[src/rtl/spram_arbiter.sv]
// rtl/spram_arbiter.sv - two-port arbiter sharing one single-ported SPRAM
// Grants one transaction at a time: IDLE -> ISSUE -> CAPTURE -> RESP, done at T+3.
module spram_arbiter #(
  parameter bit FIXED_PRIORITY = 1'b0
) (
  input  logic        clk,
  input  logic        rst,
  input  logic [31:0] m0_addr,
  input  logic [31:0] m0_wdata,
  input  logic [3:0]  m0_wmask,
  input  logic        m0_wen,
  input  logic        m0_ren,
  output logic [31:0] m0_rdata,
  output logic        m0_done,
  input  logic [31:0] m1_addr,
  input  logic [31:0] m1_wdata,
  input  logic [3:0]  m1_wmask,
  input  logic        m1_wen,
  input  logic        m1_ren,
  output logic [31:0] m1_rdata,
  output logic        m1_done,
  output logic [31:0] mem_addr,
  output logic [31:0] mem_wdata,
  output logic [3:0]  mem_wmask,
  output logic        mem_wen,
  output logic        mem_ren,
  input  logic [31:0] mem_rdata
);

  localparam logic [1:0] S_IDLE    = 2'd0;
  localparam logic [1:0] S_ISSUE   = 2'd1;
  localparam logic [1:0] S_CAPTURE = 2'd2;
  localparam logic [1:0] S_RESP    = 2'd3;

  logic [1:0]  state_q, state_d;
  logic        last_grant_q, last_grant_d;
  logic        gnt_q, gnt_d;
  logic        write_q, write_d;
  logic [31:0] addr_q, addr_d;
  logic [31:0] wdata_q, wdata_d;
  logic [3:0]  wmask_q, wmask_d;
  logic [31:0] m0_rdata_q, m0_rdata_d;
  logic [31:0] m1_rdata_q, m1_rdata_d;
  logic        m0_done_q, m0_done_d;
  logic        m1_done_q, m1_done_d;

  logic req0;
  logic req1;
  logic pick1;

  assign req0 = m0_ren | m0_wen;
  assign req1 = m1_ren | m1_wen;
  // Port 1 wins when alone, or on a tie when round-robin says port 0 went last.
  assign pick1 = req1 & (~req0 | (~FIXED_PRIORITY & ~last_grant_q));

  always_comb begin
    state_d      = state_q;
    last_grant_d = last_grant_q;
    gnt_d        = gnt_q;
    write_d      = write_q;
    addr_d       = addr_q;
    wdata_d      = wdata_q;
    wmask_d      = wmask_q;
    m0_rdata_d   = m0_rdata_q;
    m1_rdata_d   = m1_rdata_q;
    m0_done_d    = 1'b0;
    m1_done_d    = 1'b0;
    case (state_q)
      S_IDLE: begin
        if (req0 | req1) begin
          gnt_d        = pick1;
          last_grant_d = pick1;
          addr_d       = pick1 ? m1_addr  : m0_addr;
          wdata_d      = pick1 ? m1_wdata : m0_wdata;
          wmask_d      = pick1 ? m1_wmask : m0_wmask;
          write_d      = pick1 ? m1_wen   : m0_wen;
          state_d      = S_ISSUE;
        end
      end
      S_ISSUE: state_d = S_CAPTURE;
      S_CAPTURE: begin
        if (gnt_q) begin
          m1_done_d = 1'b1;
          if (!write_q) m1_rdata_d = mem_rdata;
        end else begin
          m0_done_d = 1'b1;
          if (!write_q) m0_rdata_d = mem_rdata;
        end
        state_d = S_RESP;
      end
      S_RESP:  state_d = S_IDLE;
      default: state_d = S_IDLE;
    endcase
  end

  always_ff @(posedge clk or posedge rst) begin
    if (rst) begin
      state_q      <= S_IDLE;
      last_grant_q <= 1'b1;
      gnt_q        <= 1'b0;
      write_q      <= 1'b0;
      addr_q       <= 32'd0;
      wdata_q      <= 32'd0;
      wmask_q      <= 4'd0;
      m0_rdata_q   <= 32'd0;
      m1_rdata_q   <= 32'd0;
      m0_done_q    <= 1'b0;
      m1_done_q    <= 1'b0;
    end else begin
      state_q      <= state_d;
      last_grant_q <= last_grant_d;
      gnt_q        <= gnt_d;
      write_q      <= write_d;
      addr_q       <= addr_d;
      wdata_q      <= wdata_d;
      wmask_q      <= wmask_d;
      m0_rdata_q   <= m0_rdata_d;
      m1_rdata_q   <= m1_rdata_d;
      m0_done_q    <= m0_done_d;
      m1_done_q    <= m1_done_d;
    end
  end

  // Address stays on the latch through CAPTURE/RESP for the SPRAM bank-select read mux.
  assign mem_addr  = addr_q;
  assign mem_wdata = wdata_q;
  assign mem_wmask = wmask_q;
  assign mem_wen   = (state_q == S_ISSUE) &  write_q;
  assign mem_ren   = (state_q == S_ISSUE) & ~write_q;

  assign m0_rdata = m0_rdata_q;
  assign m1_rdata = m1_rdata_q;
  assign m0_done  = m0_done_q;
  assign m1_done  = m1_done_q;

endmodule

[config.mk]
export PLATFORM = ihp-sg13g2
export DESIGN_NAME = spram_arbiter
export DESIGN_NICKNAME = d
export VERILOG_FILES = /design/src/rtl/spram_arbiter.sv
export SDC_FILE = /design/constraint.sdc
export NUM_CORES = 1
export LEC_CHECK = 0
export ABC_AREA = 0
export BUFFER_PORTS_ARGS = -buffer_cell sg13g2_buf_2
export CORE_MARGIN = 22
export CORE_UTILIZATION = 35
export DETAILED_ROUTE_END_ITERATION = 10
export HOLD_SLACK_MARGIN = 0.02
export PLACE_DENSITY = 0.66
export SETUP_SLACK_MARGIN = 0.1
export SYNTH_ARGS = -nofsm -noshare
export SYNTH_HDL_FRONTEND = slang
export SYNTH_SLANG_ARGS = --single-unit
[constraint.sdc]
create_clock -name clk -period 5.1 [get_ports clk]
set_clock_uncertainty 0.05 [all_clocks]
set_input_delay 0.51 -clock clk [delete_from_list [all_inputs] [get_ports clk]]
set_output_delay 0.51 -clock clk [all_outputs]
set_load 0.005 [all_outputs]
==> metrics.cfg, run 1 <==
[sta]
fin_setup_tns_ns=0
fanout_violations=1
clock.fmax_mhz=542
worstMarginPinSlew_ns=0.383
slew-limit-headroom_pct=84.7
rsz0062_at_grt=no
worst_slack_ns=3.26
hold_viol=0
finalMaxSlewViolations=0
finalSetupViolCount=0
min_period_ns=1.84
finalCritPeriodShare_pct=36.2

[finish]
utilization_pct=50.5
drive_above_1_share_pct=41.3
diodes=0
layout.nets=1035
multi_input_area_sq_mm=0.00314
seqCellArea_sq_mm=0.00681
nFillCells=1638
area_growth_pct=41.7

[setup_path]
endpoint_kind=flop
cp.arrival_ns=2.04
cp.required_ns=5.30
crit_fanout=8
crit_type=input pin to flop
startpoint_type=input pin

[outcome]
outcome=complete, but fails checks
violations=fanout limit

[clock_tree]
hold_buffers=0
cts_buffers=49
clk_latency_ns=0.36
clock_path_buffers=3
cts_tree=done
cts-root-buf=buf_8
clk_pin_slew_ns=0.03
h-tree-depth=5
cts_setup_buffers=0
cts_resized=0
cts_num_sinks=139

[floorplan]
die_h_microns=217
num_rows=45
ioPinCount=310
fp.coreArea_sq_mm=0.0293
initial_utilization_pct=35.7
n_tap_cell=0
die_area_sq_mm=0.0470
die_w_microns=217

[drt]
wl_per_cell_microns=32.6
final_antenna_net_count=0
via_per_inst=5.61
drtIter0Drc=181
wl_metal4_microns=491
routed_wl_microns=28300
drc=0
first_pass_iters=4
vias=4878
drt-metal2-wl_microns=14200
routed-wl-metal3_microns=13600

[flow_run]
drv_cap=0

[synth]
ys_seq_elements=139
yosysSeqAreaShare_pct=65.2
synth_cells=469
ys_warn_count=1
synthesis.area_sq_mm=0.0105
synth_ff_type=dfrbpq_1
ys_types=21
syn-num-nets=643
avgSynthCellArea_sq_um=22.3

[pwr]
p_per_area_mw_per_mm2=333
peakVddDrop_mv=8.02
power_leakage_nw=1030

[grt]
antenna_found_initial=0
grt_pass1_wl_microns=41300
grt_usage_pct=7.97
grt_max_degree=17
grt_overflow=0
grt_pass1_vias=5430

[hold_path]
hold_class=flop to flop

[placed_design]
io_buffer_count=309
dp_hpwl_microns=23100
place_congestion=0.626
dp_slack_ns=2.88

-- placed cells by master, fill, tap and decap left out --
cell type | netlist | routed
inv_1 | 6 | 17
o21ai_1 | 3 | 3
a22oi_1 | 68 | 68
dfrbpq_1 | 139 | 139
nor3_1 | 1 | 1
nor2_1 | 6 | 6
and3_1 | 1 | 1
nand2b_1 | 2 | 2
mux2_1 | 64 | 64
nor3_2 | 1 | 1
nand2_1 | 137 | 137
buf_1 | 11 | 63
nand3b_1 | 1 | 1
nor2b_1 | 1 | 1
a221oi_1 | 2 | 2
or2_1 | 3 | 3
buf_8 | 6 | 33
buf_16 | 2 | 16
a21o_1 | 3 | 3
buf_2 | 3 | 309
-- cell usage after synthesis, types with 2 or more instances --
cell,instances,area (sq um)
dfrbpq_1,139,6810
nand2_1,137,994
a22oi_1,68,738
mux2_1,64,1160
buf_1,11,79.8
buf_4,9,131
buf_8,6,142
inv_1,6,32.7
nor2_1,6,43.5
a21o_1,3,38.1
buf_2,3,27.2
o21ai_1,3,27.2
or2_1,3,27.2
a221oi_1,2,29.0
buf_16,2,90.7
nand2b_1,2,18.1
-- report_power, final --
| part | switching [mW] | total [mW] | internal [mW] |
|---|---|---|---|
| sequential | 0.169 | 2.40 | 2.23 |
| combinational | 0.581 | 1.21 | 0.633 |
| clock | 0.388 | 1.32 | 0.935 |
-- cells by family after synthesis --
kind of cell	share of synthesized area, %
buffers and inverters	4.81
flip-flops	65.2
AND/OR/NAND/NOR	10.9
multiplexers	11.1
AO/OA/AOI/OAI	7.96
-- sequential cells by signal, summed over array words and instances (netlist names) --
register	cells
m0_rdata	32
m1_rdata	32
mem_addr	32
mem_wdata	32
mem_wmask	4
state_q	2
gnt_q	1
last_grant_q	1
m0_done	1
m1_done	1
write_q	1
-- per-layer routing --
metal   vias up  global-route usage, %  part of all wire (%)
Metal1     2539                      -                     -
Metal2     2291                   18.5                    50
Metal3       48                   13.7                    48
Metal4        0                  0.243                   1.7
Metal5        -                      0                     0
-- critical path: stages --
cell,delay (ns)
buf_2,0.07
or2_1,0.14
a221oi_1,0.35
buf_1,0.25
buf_1,0.20
buf_1,0.19
buf_1,0.18
a22oi_1,0.10
nand2_1,0.05
-- final cells by class --
class	instances	share of cell area (%)
clock inverters	11	0.404
multi-input cells	293	21.2
inverters	6	0.221
flip-flops and latches	139	46.0
clock buffers	49	10.2
repair buffers	372	22.0
-- worst paths after layout --
| check | slack, ns | cells past startpoint | start | endpoint |
|---|---|---|---|---|
| setup / recovery | 3.26 | 9 | m0_wen | mem_wdata[2] |
| hold / removal | 0.23 | 2 | mem_addr[18] | mem_addr[18] |
| setup reg to reg | 3.38 | 8 | last_grant_q | mem_wdata[2] |
| hold reg to reg | 0.23 | 2 | mem_addr[18] | mem_addr[18] |
| max in group asynchronous | 3.64 | 6 | rst | mem_addr[18] |
| min in group asynchronous | 0.43 | 2 | rst | gnt_q |
-- through the flow --
| stage | power, mW | area, sq um | std cells | hold slack [ns] |
|---|---|---|---|---|
| 6_report | 4.94 | 14800 | 870 | 0.227 |
| 4_1_cts | 4.98 | 14800 | 870 | 0.230 |
| 3_3_place_gp | 3.62 | 13200 | 810 | 0.218 |
| 3_5_place_dp | 3.64 | 13200 | 810 | 0.223 |
| 2_1_floorplan | 3.04 | 10500 | 469 | 0.217 |
| 5_1_grt | 5.20 | 14800 | 870 | 0.241 |
Power figures use the tool's default switching activity.
==> inputs of run 2 (changes only) <==
==> constraint.sdc (replaced) <==
create_clock -name clk -period 1.71 [get_ports clk]
set_clock_uncertainty 0.05 [all_clocks]
set_input_delay 0.171 -clock clk [delete_from_list [all_inputs] [get_ports clk]]
set_output_delay 0.171 -clock clk [all_outputs]
set_load 0.005 [all_outputs]
==> metrics.cfg, run 2 (synthesized netlist as in run 1, its figures left out) <==
[setup_path]
cp.required_ns=1.91  ; -3.39 ns
endpoint_kind=flop
r2r_end=mem_wdata[23]
r2r-start=state_q[0]
crit_type=flop to flop
cp.arrival_ns=1.72  ; -0.32 ns
crit_fanout=8  ; unchanged
startpoint_type=flop
rrSetupSlack_ns=0.18  ; -3.20 ns
rr_worst_depth=8  ; unchanged

[placed_design]
io_buffer_count=309  ; unchanged
place_congestion=0.621  ; -0.69%
numPlacedInstances=829  ; +2.3%
dp_hpwl_microns=23400  ; +1.2%

[grt]
grt_max_degree=17  ; unchanged
grt_pass1_wl_microns=50300  ; +22%
antenna_found_initial=0  ; unchanged
grt_pass1_vias=6367  ; +17%
grt_overflow=0  ; unchanged
grt_usage_pct=9.66  ; +1.7 points

[drt]
final_antenna_net_count=0  ; unchanged
routed_wl_microns=34500  ; +22%
vias=5903  ; +21%
via_per_inst=5.56  ; -0.77%
first_pass_iters=4  ; unchanged
wl_per_cell_microns=32.5  ; -0.23%
drc=0  ; unchanged
drtIter0Drc=394  ; +120%

[pwr]
power_leakage_nw=918  ; -10%
p_per_area_mw_per_mm2=871  ; +160%
peakVddDrop_mv=11.4  ; +42%

[floorplan]
ioPinCount=310  ; unchanged
fp.coreArea_sq_mm=0.0293  ; unchanged
die_area_sq_mm=0.0470  ; unchanged
die_w_microns=217  ; unchanged
num_rows=45  ; unchanged
die_h_microns=217  ; unchanged
n_tap_cell=0  ; unchanged
initial_utilization_pct=35.7  ; unchanged

[clock_tree]
cts_tree=done
clk_pin_slew_ns=0.03  ; about the same
cts-root-buf=buf_8
clk_latency_ns=0.37  ; about the same
cts_num_sinks=139  ; unchanged
clock_path_buffers=3  ; unchanged
h-tree-depth=5  ; unchanged
cts_buffers=49  ; unchanged

[outcome]
violations=fanout limit
outcome=complete, but fails checks

[sta]
rsz0062_at_grt=yes
worstMarginPinSlew_ns=0.393  ; +0.00978 ns
finalSetupViolCount=0  ; unchanged
finalMaxSlewViolations=0  ; unchanged
slew-limit-headroom_pct=84.3  ; -0.39 points
hold_viol=0  ; unchanged
clock.fmax_mhz=655
fin_setup_tns_ns=0  ; unchanged
finalCritPeriodShare_pct=89.3
fanout_violations=1  ; unchanged
min_period_ns=1.53

[finish]
area_growth_pct=70.8
nFillCells=1358  ; -17%
final_common_cell=buf_2
final_cell_mix=buf_2 (316), dlygate4sd3_1 (171), dfrbpq_1 (139)
finalNonFillerCells=1061  ; +22%
drive_above_1_share_pct=35.2  ; -6.0 points
diodes=0  ; unchanged
layout.nets=1226  ; +18%

[hold_path]
min_delay_path_depth=4  ; +2
whs_endpoint=state_q[0]
hold_class=input pin to flop
worstHoldStart=m1_wen

[flow_run]
drv_cap=0  ; unchanged

-- run 2: changes by cell type in the layout (fill, tap and decap cells not counted), sizes merged --
cell	previous run	this run
buf	421	441
dlygate4sd3	0	171
-- run 2: layer usage --
layer / part of all wire, % / wire [microns] / GRT usage [%] / vias up
Metal5: 0.012 / 4 / 0 / -
Metal3: 44 / 15200 / 15.2 / 206
Metal1: - / - / - / 2924
Metal4: 5.7 / 1970 / 1.26 / 2
Metal2: 50 / 17300 / 23.2 / 2771
-- run 2: layout make-up --
class / instances / area [sq um] / area share (%)
multi-input combinational: 293 / 3140 / 17.6
sequential: 139 / 6810 / 38.1
timing repair buffer: 563 / 6300 / 35.3
clock inverter: 11 / 59.9 / 0.335
inverter: 6 / 38.1 / 0.213
clock buffer: 49 / 1500 / 8.43
-- run 2: stage by stage --
step / hold slack (ns) / setup WS (ns) / area, sq um / util, % / power (mW)
after floorplan: 0.217 / 0.671 / 10500 / - / 9.04
after global placement: 0.219 / 0.315 / 13500 / 46.0 / 11.0
after detailed placement: 0.225 / 0.293 / 13500 / 46.0 / 11.0
after CTS: 0.0236 / 0.116 / 17800 / 60.9 / 15.5
after global routing: 0.0567 / 0.0950 / 17900 / 60.9 / 16.3
final: 0.0598 / 0.184 / 17900 / 60.9 / 15.6
-- run 2: repair_timing --
item                                    CTS  global route
endpoints found under the setup margin    0            25
setup buffers                             0             1
hold buffers                            171             0
gates resized for setup                   0             3
hold endpoints to repair                134             0
-- run 2: power breakdown --
part	internal [mW]	switching, mW	total (mW)
logic	2.48	1.93	4.41
registers	6.65	0.536	7.19
clock network	2.79	1.17	3.96
-- run 2: how the worst max path moves through the flow --
stage,from,endpoint,slack (ns),depth (start not counted)
after floorplan,state_q[0],m0_rdata[0],0.67,4
after global placement,m0_wen,mem_addr[27],0.31,8
after detailed placement,m0_wen,mem_wdata[29],0.29,8
after CTS,state_q[0],mem_addr[16],0.12,6
after global routing,state_q[0],mem_addr[30],0.09,7
final,state_q[0],mem_wdata[23],0.18,8
-- run 2: worst max-delay path, stage by stage, from the launching register on --
cell and delay, ns:
dfrbpq_1 0.20, or2_1 0.12, a221oi_1 0.12, buf_1 0.15
buf_8 0.10, buf_1 0.13, a22oi_1 0.09, dlygate4sd3_1 0.40
nand2_1 0.04
==> inputs of run 3 (changes only) <==
--- a/config.mk
+++ b/config.mk
@@ -12,6 +12,7 @@
 export DETAILED_ROUTE_END_ITERATION = 10
 export HOLD_SLACK_MARGIN = 0.02
 export PLACE_DENSITY = 0.66
+export REMOVE_ABC_BUFFERS = 1
 export SETUP_SLACK_MARGIN = 0.1
 export SYNTH_ARGS = -nofsm -noshare
 export SYNTH_HDL_FRONTEND = slang
==> metrics.cfg, run 3 (synthesized netlist as in run 1, its figures left out) <==
[outcome]
outcome=complete, but fails checks
violations=fanout limit

[grt]
grt_usage_pct=10.2  ; +0.54 points
grt_overflow=0  ; unchanged
grt_pass1_wl_microns=52500  ; +4.3%
grt_pass1_vias=6334  ; -0.52%
antenna_found_initial=0  ; unchanged
grt_max_degree=17  ; unchanged

[clock_tree]
cts_num_sinks=139  ; unchanged
clock_path_buffers=3  ; unchanged
cts_buffers=49  ; unchanged
cts_tree=done
clk_pin_slew_ns=0.03  ; about the same
h-tree-depth=5  ; unchanged
clk_latency_ns=0.36  ; about the same
cts-root-buf=buf_8

[flow_run]
drv_cap=0  ; unchanged

[placed_design]
place_congestion=0.636  ; +2.3%
dp_hpwl_microns=23400  ; +0.12%
io_buffer_count=309  ; unchanged
dp_slack_ns=0.120  ; -0.173 ns
placed_area_sq_mm=0.0136  ; +1.0%

[setup_path]
cp.arrival_ns=1.69  ; -0.03 ns
crit_fanout=7  ; -1
startpoint_type=flop
endpoint_kind=flop
crit_type=flop to flop
cp.required_ns=1.91  ; about the same

[floorplan]
die_w_microns=217  ; unchanged
fp.coreArea_sq_mm=0.0293  ; unchanged
n_tap_cell=0  ; unchanged
die_h_microns=217  ; unchanged
initial_utilization_pct=35.7  ; unchanged
die_area_sq_mm=0.0470  ; unchanged
ioPinCount=310  ; unchanged
num_rows=45  ; unchanged

[drt]
via_per_inst=5.76  ; +3.6%
vias=6081  ; +3.0%
drt-metal2-wl_microns=17300  ; -0.28%
wl_metal4_microns=2880  ; +46%
highest_layer=Metal4
drtIter0Drc=398  ; +1.0%
first_pass_iters=4  ; unchanged
wl_per_cell_microns=34.6  ; +6.6%
final_antenna_net_count=0  ; unchanged
routed-wl-metal3_microns=16400  ; +8.1%
routed_wl_microns=36600  ; +6.0%
drc=0  ; unchanged

[sta]
finalMaxSlewViolations=0  ; unchanged
hold_viol=0  ; unchanged
finalSetupViolCount=0  ; unchanged
clock.fmax_mhz=669  ; +2.0%
fanout_violations=1  ; unchanged
min_period_ns=1.50  ; -0.0306 ns
rsz0062_at_grt=no
finalCritPeriodShare_pct=87.5  ; -1.8 points
slew-limit-headroom_pct=83.6  ; -0.70 points
worstMarginPinSlew_ns=0.410  ; +0.0176 ns
worst_slack_ns=0.214  ; +0.0306 ns

[finish]
final_common_cell=buf_2
diodes=0  ; unchanged
final_cell_mix=buf_2 (324), dlygate4sd3_1 (168), dfrbpq_1 (139)
layout.nets=1220  ; -0.49%
multi_input_area_sq_mm=0.00314  ; unchanged
drive_above_1_share_pct=37.3  ; +2.0 points
area_growth_pct=71.6
stdcell_area_sq_mm=0.0179  ; +0.50%
nFillCells=1360  ; +0.15%
seqCellArea_sq_mm=0.00681  ; unchanged

[pwr]
p_per_area_mw_per_mm2=863  ; -0.91%
peakVddDrop_mv=10.7  ; -6.2%
power_leakage_nw=914  ; -0.47%

[hold_path]
hold_class=input pin to flop

## run 3: cell types whose count changed in the layout (fill, tap and decap cells not counted), sizes merged
cell | previous run | this run
buf | 441 | 438
dlygate4sd3 | 171 | 168
## run 3: per-layer routing
metal   global-route usage [%]  vias to the layer above
Metal2                    24.0                     2852
Metal4                    1.94                        0
Metal5                       0                        -
Metal1                       -                     2915
Metal3                    16.0                      314
## run 3: area by class of cell
type	instances	area share [%]
multi-input cells	293	17.5
repair buffers	557	35.6
flip-flops and latches	139	38.0
inverters	6	0.182
clock inverters	11	0.334
clock buffers	49	8.38
## run 3: where the power goes
group | internal, mW | total [mW] | switching [mW]
clock network | 2.79 | 3.99 | 1.20
logic | 2.35 | 4.29 | 1.94
registers | 6.65 | 7.20 | 0.553
total | 11.8 | 15.5 | 3.70
## run 3: path summary, 6_finish.rpt
check                      cells after the start  slack, ns    startpoint            to
setup / recovery                               7       0.21    state_q[1]  mem_addr[24]
hold / removal                                 4       0.05        m1_ren    state_q[0]
setup reg to reg                               7       0.21    state_q[1]  mem_addr[24]
hold reg to reg                                2       0.23  mem_wdata[6]  mem_wdata[6]
max in group asynchronous                      5       1.01           rst   m0_rdata[3]
min in group asynchronous                      2       0.08           rst   m1_rdata[1]
## run 3: worst max-delay path, stage by stage, from the launching register on
cell and delay [ns]:
dfrbpq_1 0.20, nor2_1 0.10, and3_2 0.27, buf_8 0.12, buf_1 0.09, a22oi_1 0.08, dlygate4sd3_1 0.41, nand2_1 0.05
## run 3: through the flow
stage | total power [mW] | hold WS (ns) | TNS, ns | instances | utilization [%]
after floorplan | 8.94 | 0.217 | -236.61 | 438 | -
after global placement | 11.1 | 0.218 | 0 | 824 | 46.4
after detailed placement | 11.2 | 0.224 | 0 | 826 | 46.5
after CTS | 15.4 | 0.0301 | 0 | 1054 | 61.2
after global routing | 16.2 | 0.0433 | 0 | 1055 | 61.2
final | 15.5 | 0.0496 | 0 | 1055 | 61.2
## run 3: what timing repair did
item,in CTS,in global routing
hold buffers,168,0
setup buffers,0,1
resized for setup,0,1
endpoints found under the setup margin,0,3
endpoints found under the hold margin,132,0
